==> config.mk <==
export PLATFORM = ihp-sg13g2
export DESIGN_NAME = mips_mc_control
export DESIGN_NICKNAME = d
export VERILOG_FILES = /design/src/rtl/mips_mc_control.sv
export SDC_FILE = /design/constraint.sdc
export NUM_CORES = 1
export LEC_CHECK = 0
export ABC_AREA = 1
export BUFFER_PORTS_ARGS = -buffer_cell sg13g2_buf_2
export CORE_AREA = 25 25 88 91
export DETAILED_ROUTE_END_ITERATION = 12
export DIE_AREA = 0 0 113 116
export GPL_ROUTABILITY_DRIVEN = 0
export PLACE_DENSITY = 0.81
export RECOVER_POWER = 100
export SYNTH_ARGS = -nofsm -noshare
export SYNTH_HDL_FRONTEND = slang
export SYNTH_SLANG_ARGS = --single-unit
export TNS_END_PERCENT = 50
==> constraint.sdc <==
create_clock -name clk -period 1.9 [get_ports clk]
set_clock_uncertainty 0.05 [all_clocks]
set_input_delay 0.095 -clock clk [delete_from_list [all_inputs] [get_ports clk]]
set_output_delay 0.095 -clock clk [all_outputs]
set_load 0.1 [all_outputs]
==> src/rtl/mips_mc_control.sv <==
// Multi-cycle main control FSM for the MIPS core: sequences fetch/decode/execute/memory/writeback.
// Optional PERF_CNT_EN builds cycle and retired-instruction counters; otherwise both read as 0.
module mips_mc_control #(
  parameter int unsigned CNT_W = 32
) (
  input  logic             clk,
  input  logic             rst_n,
  input  logic [5:0]       opcode,
  input  logic [5:0]       funct,
  input  logic             zero,
  input  logic             mem_ready,
  output logic             pc_write,
  output logic             iord,
  output logic             mem_read,
  output logic             mem_write,
  output logic             ir_write,
  output logic             reg_dst,
  output logic             mem_to_reg,
  output logic             reg_write,
  output logic             alu_src_a,
  output logic [1:0]       alu_src_b,
  output logic [1:0]       pc_source,
  output logic [2:0]       alu_op,
  output logic [3:0]       state,
  output logic             instr_done,
  output logic             illegal,
  output logic [CNT_W-1:0] cycle_cnt,
  output logic [CNT_W-1:0] instr_cnt
);

  localparam logic [5:0] OP_RTYPE = 6'b000000;
  localparam logic [5:0] OP_LW    = 6'b100011;
  localparam logic [5:0] OP_SW    = 6'b101011;
  localparam logic [5:0] OP_BEQ   = 6'b000100;
  localparam logic [5:0] OP_J     = 6'b000010;
  localparam logic [5:0] OP_ADDI  = 6'b001000;

  localparam logic [5:0] FN_ADD = 6'b100000;
  localparam logic [5:0] FN_SUB = 6'b100010;
  localparam logic [5:0] FN_AND = 6'b100100;
  localparam logic [5:0] FN_OR  = 6'b100101;
  localparam logic [5:0] FN_SLL = 6'b000000;

  localparam logic [2:0] ALU_ADD = 3'b010;
  localparam logic [2:0] ALU_SUB = 3'b110;
  localparam logic [2:0] ALU_AND = 3'b000;
  localparam logic [2:0] ALU_OR  = 3'b001;
  localparam logic [2:0] ALU_SLL = 3'b111;

  typedef enum logic [3:0] {
    S_FETCH  = 4'd0,
    S_DECODE = 4'd1,
    S_MEMADR = 4'd2,
    S_MEMRD  = 4'd3,
    S_MEMWB  = 4'd4,
    S_MEMWR  = 4'd5,
    S_EXEC   = 4'd6,
    S_ALUWB  = 4'd7,
    S_BRANCH = 4'd8,
    S_JUMP   = 4'd9,
    S_ADDIEX = 4'd10,
    S_ADDIWB = 4'd11,
    S_TRAP   = 4'd12
  } state_e;

  state_e state_q, state_d;

  function automatic logic funct_legal(input logic [5:0] f);
    return (f == FN_ADD) || (f == FN_SUB) || (f == FN_AND) ||
           (f == FN_OR)  || (f == FN_SLL);
  endfunction

  function automatic logic [2:0] funct_alu_op(input logic [5:0] f);
    logic [2:0] op;
    case (f)
      FN_SUB:  op = ALU_SUB;
      FN_AND:  op = ALU_AND;
      FN_OR:   op = ALU_OR;
      FN_SLL:  op = ALU_SLL;
      default: op = ALU_ADD;
    endcase
    return op;
  endfunction

  always_ff @(posedge clk or negedge rst_n) begin
    if (!rst_n) state_q <= S_FETCH;
    else        state_q <= state_d;
  end

  // Moore decode with mem_ready/zero qualifiers; everything defaults to 0.
  always_comb begin
    state_d    = state_q;
    pc_write   = 1'b0;
    iord       = 1'b0;
    mem_read   = 1'b0;
    mem_write  = 1'b0;
    ir_write   = 1'b0;
    reg_dst    = 1'b0;
    mem_to_reg = 1'b0;
    reg_write  = 1'b0;
    alu_src_a  = 1'b0;
    alu_src_b  = 2'b00;
    pc_source  = 2'b00;
    alu_op     = ALU_AND;
    instr_done = 1'b0;
    illegal    = 1'b0;

    case (state_q)
      S_FETCH: begin
        mem_read  = 1'b1;
        alu_src_b = 2'b01;
        alu_op    = ALU_ADD;
        ir_write  = mem_ready;
        pc_write  = mem_ready;
        if (mem_ready) state_d = S_DECODE;
      end
      S_DECODE: begin
        alu_src_b = 2'b11;
        alu_op    = ALU_ADD;
        case (opcode)
          OP_RTYPE:     state_d = funct_legal(funct) ? S_EXEC : S_TRAP;
          OP_LW, OP_SW: state_d = S_MEMADR;
          OP_BEQ:       state_d = S_BRANCH;
          OP_J:         state_d = S_JUMP;
          OP_ADDI:      state_d = S_ADDIEX;
          default:      state_d = S_TRAP;
        endcase
      end
      S_MEMADR: begin
        alu_src_a = 1'b1;
        alu_src_b = 2'b10;
        alu_op    = ALU_ADD;
        state_d   = (opcode == OP_LW) ? S_MEMRD : S_MEMWR;
      end
      S_MEMRD: begin
        mem_read = 1'b1;
        iord     = 1'b1;
        if (mem_ready) state_d = S_MEMWB;
      end
      S_MEMWB: begin
        reg_write  = 1'b1;
        mem_to_reg = 1'b1;
        instr_done = 1'b1;
        state_d    = S_FETCH;
      end
      S_MEMWR: begin
        mem_write  = 1'b1;
        iord       = 1'b1;
        instr_done = mem_ready;
        if (mem_ready) state_d = S_FETCH;
      end
      S_EXEC: begin
        alu_src_a = 1'b1;
        alu_op    = funct_alu_op(funct);
        state_d   = S_ALUWB;
      end
      S_ALUWB: begin
        reg_write  = 1'b1;
        reg_dst    = 1'b1;
        instr_done = 1'b1;
        state_d    = S_FETCH;
      end
      S_BRANCH: begin
        alu_src_a  = 1'b1;
        alu_op     = ALU_SUB;
        pc_source  = 2'b01;
        pc_write   = zero;
        instr_done = 1'b1;
        state_d    = S_FETCH;
      end
      S_JUMP: begin
        pc_source  = 2'b10;
        pc_write   = 1'b1;
        instr_done = 1'b1;
        state_d    = S_FETCH;
      end
      S_ADDIEX: begin
        alu_src_a = 1'b1;
        alu_src_b = 2'b10;
        alu_op    = ALU_ADD;
        state_d   = S_ADDIWB;
      end
      S_ADDIWB: begin
        reg_write  = 1'b1;
        instr_done = 1'b1;
        state_d    = S_FETCH;
      end
      S_TRAP: begin
        illegal = 1'b1;
        state_d = S_TRAP;
      end
      default: state_d = S_TRAP;
    endcase

    // No architectural write may fire while reset is held, even with mem_ready high in FETCH.
    if (!rst_n) begin
      pc_write   = 1'b0;
      ir_write   = 1'b0;
      reg_write  = 1'b0;
      mem_write  = 1'b0;
      instr_done = 1'b0;
    end
  end

  assign state = state_q;

`ifdef PERF_CNT_EN
  logic [CNT_W-1:0] cycle_cnt_q, instr_cnt_q;

  always_ff @(posedge clk or negedge rst_n) begin
    if (!rst_n) begin
      cycle_cnt_q <= '0;
      instr_cnt_q <= '0;
    end else begin
      cycle_cnt_q <= cycle_cnt_q + CNT_W'(1);
      instr_cnt_q <= instr_cnt_q + CNT_W'(instr_done);
    end
  end

  assign cycle_cnt = cycle_cnt_q;
  assign instr_cnt = instr_cnt_q;
`else
  assign cycle_cnt = '0;
  assign instr_cnt = '0;
`endif

endmodule

==> results of run 1 <==
-- stage by stage --
step           util, %  instance area [um2]  power (mW)  hold slack [ps]
3_5_place_dp      47.2                 1890        1.28              263
2_1_floorplan        -                 2020        1.13              142
4_1_cts           47.9                 1920        1.33              120
5_1_grt           46.6                 1870        1.36              183
6_report          46.6                 1870        1.29              176
3_3_place_gp      47.2                 1890        1.28              265
-- cells by family (layout without fill, tap and decap cells) --
group / count (synthesis) / count (layout)
DFF: 4 / 4
xor gates and xnor gates: 1 / 1
and+or+nand+nor: 74 / 74
AOI/OAI and AO/OA: 14 / 14
other: 1 / 64
buffers and inverters: 85 / 61
-- worst reg2reg max path: cells and delay by family (launching register included) --
| kind | cells | stage delay (ps) |
|---|---|---|
| flops | 1 | 230 |
| simple gates | 6 | 660 |
| buf+inv | 1 | 60 |
-- metal layers --
layer	share of wire [%]	vias up	wire length (um)
Metal1	-	504	-
Metal2	55	359	2740
Metal3	45	0	2220
Metal4	0	0	0
Metal5	0	-	0
-- how the worst min path moves through the flow --
stage	startpoint	to	slack, ps
global route	rst_n	state[3]	180
floorplan	rst_n	state[0]	140
global placement	rst_n	state[3]	260
CTS	rst_n	state[3]	120
finish	rst_n	state[3]	180
detailed placement	rst_n	state[3]	260
-- synthesized netlist by cell type (2+ instances only) --
cell | instances | area share [%]
nand3_1 | 11 | 6.5
nand2_1 | 25 | 12
inv_1 | 20 | 7.1
and2_1 | 3 | 1.8
nand2b_1 | 3 | 1.8
buf_1 | 64 | 30
a21oi_1 | 6 | 3.5
nor3_1 | 7 | 4.1
dfrbpq_1 | 4 | 13
nor2_1 | 19 | 8.9
nor2_2 | 2 | 1.4
o21ai_1 | 6 | 3.5
-- layout make-up --
class                           instances  area [um2]
Clock buffer                            3        27.2
Fill cell                             296        2140
Inverter                               21         116
Multi-Input combinational cell         89         769
Sequential cell                         4         196
Tie cell                               64         464
Timing Repair Buffer                   37         294
-- where the power goes --
group / internal (mW) / total, mW / switching [mW]
registers: 0.156 / 0.187 / 0.0313
logic: 0.121 / 1.05 / 0.931
clock network: 0.0307 / 0.0511 / 0.0203
total: 0.308 / 1.29 / 0.983
==> reports/qor.txt, run 1 <==
Total Wirelength -> 4960 um
Worst Setup Slack post-DPL -> 758 ps
Worst EP required -> 1750 ps
path depth of the worst reg2reg path -> 7
floorplan row count -> 17
status -> complete, no violations
# diodes -> 0
critical path capture point type -> output port
Tot GR Track Use -> 5.17%
CTS tree -> built
Area growth, synth to finish -> 21.1%
Metal2 Use GR -> 12.8%
max FFs per register -> 4
max-fanout violation count -> 0
post-DP HPWL -> 4600 um
number of global-route vias before repair -> 920
largest net degree at the start of global routing -> 9
postcts setup bufs -> 0
Metal3 GRT Util -> 8.34%
Die ar. -> 13100 um2
Vias/cell -> 3.96
clk sinks -> 4
DRT Pass-1 Iters -> 4
crit path to -> pc_write
CP Cell Sequence -> nor2_1 -> nand2_1 -> nor3_2 -> nand2b_1 -> buf_1
leading cell type in the layout, fill and taps excluded -> tielo
gr ovfl total -> 0
post_cts resized -> 0
CP startpoint -> state[2]
Worst-Margin Slew -> 447 ps
Core Box Area -> 4010 um2
Syn. warnings -> 1
CTS Root Cell -> buf_2
Post-Syn Area -> 1540 um2
Critical R2R Capture -> state[1]
die width -> 113 um
most frequent cells in the layout -> tielo (64), nand2_1 (26), buf_1 (23), inv_1 (20)
maximum vdd drop -> 6.80 mV
maximum level of the CTS H-tree -> 1
clock latency on the worst-skew pair -> 130 ps
Clock transition at path regs -> 30 ps
synthesized area per cell -> 8.62 um2
Metal4 Usage GRT -> 0%
RSZ-0062 raised after global routing -> false
via count -> 863
Seq cells post-synth -> 4
DRC -> 0
max incr delay on CP -> 350 ps
global-route wire length before repair -> 7200 um
post-route setup TNS -> 0 ps
Max Clk Rate -> 0.708 GHz
WP depth -> 5
post-route insts no fill -> 218
Initial Util -> 38.5%
Mapped Cells -> 179
post-synthesis xor/xnor area fraction -> 0.941%
FF-to-FF setup slack -> 780 ps
Synth Flop Type -> dfrbpq_1
leakage power -> 133 nW
mux contribution to synthesized area -> 0%
Die Y -> 116 um
Tap Count -> 0
largest family of logic cells by synthesized area -> simple AND/OR/NAND/NOR gates
Seq/Total Area, Yosys -> 12.7%
relative max-transition margin -> 82.2%
TritonCTS buffer count -> 3
pwr dens -> 691 nW/um2
Initial DRC Count -> 58
simple-gate portion of the synthesized area -> 39.4%
Slowest-stage cell, CP -> buf_1
CP Buf/Inv Count -> 1
final number of setup-violating endpoints -> 0
FF-to-FF Start -> state[2]
drt wl/cell -> 22.7 um
crit-path leading delay family -> simple AND/OR/NAND/NOR gates
Layout Nets -> 236
ANT nets after route -> 0
crit path time final -> 1410 ps
Crit Path Class -> flip-flop to output port
Compound-Gate Fraction of Synth Area -> 8.82%
max cap viols -> 0
Setup crit start kind -> flip-flop
final slew viol count -> 0
Yosys cell types -> 21
Inst Count DP -> 215
crit-path max FO -> 7
Setup WS post-layout -> 488 ps
Post-CTS Hold Buffers -> 0
Arr. time, crit path -> 1270 ps
fraction of layout cells with a size suffix above 1 -> 11.5%
initial antenna violation count -> 0
Final Hold Viols -> 0
GR peak layer -> Metal2
fin crit share -> 74.3%
Clock Tree Buf Depth -> 2
min-delay worst type -> primary input to async pin
PortBufs -> 37
io pins -> 102
(Power assumes the default switching activity.)
==> run 2: changes to the inputs <==
- CORE_AREA: 25 25 88 91 -> not set
- CORE_ASPECT_RATIO: not set -> 1.1
- CORE_MARGIN: not set -> 25
- CORE_UTILIZATION: not set -> 35
- DIE_AREA: 0 0 113 116 -> not set
- PLACE_DENSITY: 0.81 -> 0.75
- clock period: 1.9 -> 1.2 ns (I/O delays scaled with it)
==> run 2 against run 1 <==
Effect of this change: core utilization grew 0.28 points; largest power group unchanged; sequential share of layout area shrank 0.28 points; hold slack got worse by 27 ps; clock power rose by 57%; routed wire length rose by 0.32%; register-to-register slack lost 640 ps.
==> reports/qor.txt, run 2 (synthesis gave the netlist of run 1 again) <==
Tap Count -> 0
Layout Nets -> 237
Initial DRC Count -> 75
most frequent cells in the layout -> tielo (64), buf_2 (33), nand2_1 (23), inv_1 (16)
clk sinks -> 4
gr ovfl total -> 0
Setup crit start kind -> flip-flop
max-fanout violation count -> 0
TritonCTS buffer count -> 3
largest net degree at the start of global routing -> 9
Cell Int Power -> 577 uW
Clock transition at path regs -> 30 ps
crit-path max FO -> 7
fill count -> 293
DRC -> 0
combinational group share of total power -> 81.9%
Crit Path Class -> flip-flop to output port
floorplan row count -> 18
Routed Metal4 length -> 16 um
Clk network pwr share -> 3.7%
total power -> 2.17 mW
crit path time final -> 1100 ps
final slew viol count -> 0
fraction of layout cells with a size suffix above 1 -> 29.2%
maximum vdd drop -> 7.91 mV
Max Clk Rate -> 0.908 GHz
FF-to-FF setup slack -> 140 ps
DRT Pass-1 Iters -> 4
io pins -> 102
Sequential Power Share -> 14.4%
Post-CTS Hold Buffers -> 0
DR WL Metal3 -> 2420 um
Sw Ratio -> 73.4%
Inst Count DP -> 215
Area growth, synth to finish -> 28.9%
post-route insts no fill -> 219
relative max-transition margin -> 82.8%
hold slack -> 148 ps
path depth of the worst reg2reg path -> 9
Critical R2R Capture -> state[1]
Worst-Margin Slew -> 431 ps
post-DP HPWL -> 4580 um
RSZ-0062 raised after global routing -> false
critical path capture point type -> output port
CP Cell Sequence -> inv_2 -> nor2_2 -> nand3_1 -> buf_1 -> nor2_1 -> buf_2
maximum level of the CTS H-tree -> 1
PortBufs -> 37
Worst EP required -> 1090 ps
Tot GR Track Use -> 4.88%
final number of setup-violating endpoints -> 0
Vias/cell -> 4.02
drt wl/cell -> 22.7 um
Slowest-stage cell, CP -> dfrbpq_2
CTS tree -> built
Final Hold Viols -> 0
status -> complete, no violations
number of global-route vias before repair -> 1003
CTS Root Cell -> buf_2
Clock Tree Buf Depth -> 2
pwr dens -> 1090 nW/um2
max incr delay on CP -> 220 ps
min-delay worst type -> primary input to async pin
Total Wirelength -> 4970 um
Switch Pwr -> 1.59 mW
WL Metal2 -> 2540 um
Die ar. -> 13600 um2
ANT nets after route -> 0
Initial Util -> 36.3%
max FFs per register -> 4
fin crit share -> 91.8%
max cap viols -> 0
die width -> 113 um
# diodes -> 0
global-route wire length before repair -> 6950 um
post-route setup TNS -> 0 ps
leading cell type in the layout, fill and taps excluded -> tielo
leakage power -> 143 nW
clock latency on the worst-skew pair -> 130 ps
Core Box Area -> 4250 um2
FF-to-FF Start -> state[2]
Arr. time, crit path -> 990 ps
initial antenna violation count -> 0
via count -> 880
Die Y -> 120 um
==> run 2: cell types whose count changed in the layout (fill, tap and decap cells not counted), moves of 6 or more <==
| cell | before | now |
|---|---|---|
| nor2_1 | 17 | 11 |
| nor2_2 | 4 | 10 |
| buf_2 | 17 | 33 |
| buf_1 | 23 | 6 |
==> run 2: routing by layer <==
layer   global-route usage, %  vias to the layer above  share of wire (%)
Metal4                      0                        0               0.32
Metal3                   8.91                        4                 49
Metal1                      -                      508                  -
Metal5                      0                        -                  0
Metal2                   10.8                      368                 51
==> run 2: power groups by stage <==
stage / clock, mW / sequential [mW] / combinational [mW]
floorplan: 0 / 0.449 / 1.41
global placement: 0 / 0.313 / 1.78
detailed placement: 0 / 0.314 / 1.77
CTS: 0.0856 / 0.314 / 1.78
global route: 0.0971 / 0.319 / 1.87
finish: 0.0802 / 0.312 / 1.78
==> run 2: what timing repair did <==
action,CTS,global route
setup buffers,0,1
resized for setup,0,2
endpoints found under the setup margin,0,2
==> run 2: layout make-up <==
cell class,count,area (um2),share of cell area [%]
sequential,4,203,10.2
timing repair buffer,38,345,17.3
multi-input combinational,89,826,41.5
clock buffer,3,27.2,1.37
tie,64,464,23.4
inverter,21,123,6.20
==> run 2: stage by stage <==
stage	util (%)	area [um2]	setup slack (ps)
after CTS	46.8	1980	4.55
after floorplan	-	2090	-452
final	46.8	1990	98.1
after global routing	46.8	1990	10.3
after detailed placement	46.1	1960	165
after global placement	46.1	1960	201
==> run 2: worst max-delay path: cells and delay by family (launching register included) <==
kind / cells / cell delay, ps
buffers and inverters: 3 / 370
AND/OR/NAND/NOR: 3 / 260
flip-flops: 1 / 220
==> run 2: worst max path at each step <==
stage / startpoint / endpoint / slack (ps) / cells past startpoint
after global placement: state[2] / instr_done / 200 / 7
final: state[2] / mem_write / 100 / 6
after global routing: state[2] / instr_done / 10 / 7
after floorplan: state[2] / pc_write / -450 / 4
after detailed placement: state[2] / instr_done / 170 / 7
after CTS: state[2] / instr_done / 5 / 7
==> run 3: changes to the inputs <==
- CELL_PAD_IN_SITES_DETAIL_PLACEMENT: not set -> 0
- CELL_PAD_IN_SITES_GLOBAL_PLACEMENT: not set -> 1
- CORE_UTILIZATION: 35 -> 21
==> run 3 against run 2 <==
Effect of this change: hold slack lost 75 ps; setup slack lost 0.89 ps; sequential share of layout area shrank 0.22 points; register-to-register slack is essentially flat; combinational power grew 3%; sequential power is essentially flat; non-clock buffer count is the same; critical path type unchanged; largest cell class unchanged.
==> reports/qor.txt, run 3 (synthesis gave the netlist of run 1 again) <==
status -> complete, no violations
placed cell area -> 1960 um2
drt wl/cell -> 24.0 um
Area growth, synth to finish -> 31.8%
Worst EP required -> 1090 ps
crit path time final -> 1100 ps
floorplan row count -> 23
maximum level of the CTS H-tree -> 1
Core Box Area -> 7050 um2
DR WL Metal3 -> 2530 um
CP Cell Sequence -> inv_2 -> nor2_2 -> nand3_1 -> nor2_1 -> nor2_1 -> a21oi_2 -> buf_8
clk sinks -> 4
DRC -> 0
Initial Util -> 21.9%
WP depth -> 7
crit-path max FO -> 7
Initial DRC Count -> 31
most frequent CP cell -> nor2_1
post-route insts no fill -> 219
Final Hold Viols -> 0
Vias/cell -> 3.98
Tap Count -> 0
PortBufs -> 37
Tot GR Track Use -> 3.72%
min-delay worst type -> primary input to async pin
FF-to-FF Start -> state[2]
max incr delay on CP -> 220 ps
hold slack -> 73.2 ps
max FFs per register -> 4
maximum vdd drop -> 5.36 mV
die width -> 132 um
CTS Root Cell -> buf_4
ANT nets after route -> 0
# diodes -> 0
Worst Setup Slack post-DPL -> 156 ps
Max Clk Rate -> 0.907 GHz
max-fanout violation count -> 0
io pins -> 102
TritonCTS buffer count -> 3
FF-to-FF setup slack -> 130 ps
Die Y -> 140 um
post-DP HPWL -> 4920 um
CTS tree -> built
Clock transition at path regs -> 30 ps
Setup WS post-layout -> 97.2 ps
CP startpoint -> state[2]
Layout Nets -> 237
leakage power -> 311 nW
DRT Pass-1 Iters -> 2
total power -> 2.26 mW
post-route setup TNS -> 0 ps
fin crit share -> 91.9%
Worst-Margin Slew -> 446 ps
post-route cell area -> 2030 um2
RSZ-0062 raised after global routing -> false
max cap viols -> 0
Post-CTS Hold Buffers -> 0
fraction of layout cells with a size suffix above 1 -> 29.7%
largest net degree at the start of global routing -> 9
leading cell type in the layout, fill and taps excluded -> tielo
WL Metal2 -> 2740 um
Inst Count DP -> 215
Clock Tree Buf Depth -> 2
global-route wire length before repair -> 7390 um
clock latency on the worst-skew pair -> 150 ps
Crit Path Class -> flip-flop to output port
critical path capture point type -> output port
initial antenna violation count -> 0
Die ar. -> 18400 um2
path depth of the worst reg2reg path -> 9
utilization after layout -> 28.8%
most frequent cells in the layout -> tielo (64), buf_2 (27), nand2_1 (22), inv_1 (15), nor2_1 (12)
via count -> 872
crit-path leading delay family -> simple AND/OR/NAND/NOR gates
Arr. time, crit path -> 990 ps
CP Buf/Inv Count -> 2
final number of setup-violating endpoints -> 0
Total Wirelength -> 5270 um
gr ovfl total -> 0
pwr dens -> 1110 nW/um2
final slew viol count -> 0
crit path to -> instr_done
Slowest-stage cell, CP -> dfrbpq_2
relative max-transition margin -> 82.2%
Critical R2R Capture -> state[1]
Setup crit start kind -> flip-flop
Routed Metal4 length -> 0 um
number of global-route vias before repair -> 1024
## run 3: power by group
| part | total, mW | switching, mW | internal (mW) |
|---|---|---|---|
| clock network | 0.123 | 0.0321 | 0.0905 |
| logic | 1.83 | 1.52 | 0.304 |
| registers | 0.311 | 0.0546 | 0.256 |
| total | 2.26 | 1.61 | 0.650 |
## run 3: area by class of cell
type | instances | area, um2
clock buffer | 3 | 43.5
fill | 542 | 5020
inverter | 21 | 125
multi-input combinational | 89 | 826
sequential | 4 | 203
tie | 64 | 464
timing repair buffer | 38 | 370
## run 3: worst register-to-register path, delay by kind of cell, from the launching register on
family | cells | stage delay [ps]
buf+inv | 3 | 210
simple gates | 6 | 470
flops | 1 | 220
## run 3: worst min path at each step
stage | from | end | slack, ps | cells after the start
6_report | rst_n | state[1] | 70 | 1
5_1_grt | rst_n | state[1] | 80 | 1
4_1_cts | rst_n | state[1] | 80 | 1
3_5_place_dp | rst_n | state[1] | 230 | 1
3_3_place_gp | rst_n | state[1] | 230 | 1
2_1_floorplan | rst_n | state[0] | 110 | 0
## run 3: what timing repair did
item / CTS / global route
endpoints found under the setup margin: 1 / 4
setup buffers: 0 / 1
pin swaps: 0 / 1
endpoints found under the hold margin: 0 / 0
gates resized for setup: 1 / 5
## run 3: metal layers
layer | vias to the layer above | GRT usage, % | share of wire, %
Metal1 | 505 | - | -
Metal5 | - | 0 | 0
Metal4 | 0 | 0 | 0
Metal3 | 0 | 6.73 | 48
Metal2 | 367 | 8.28 | 52
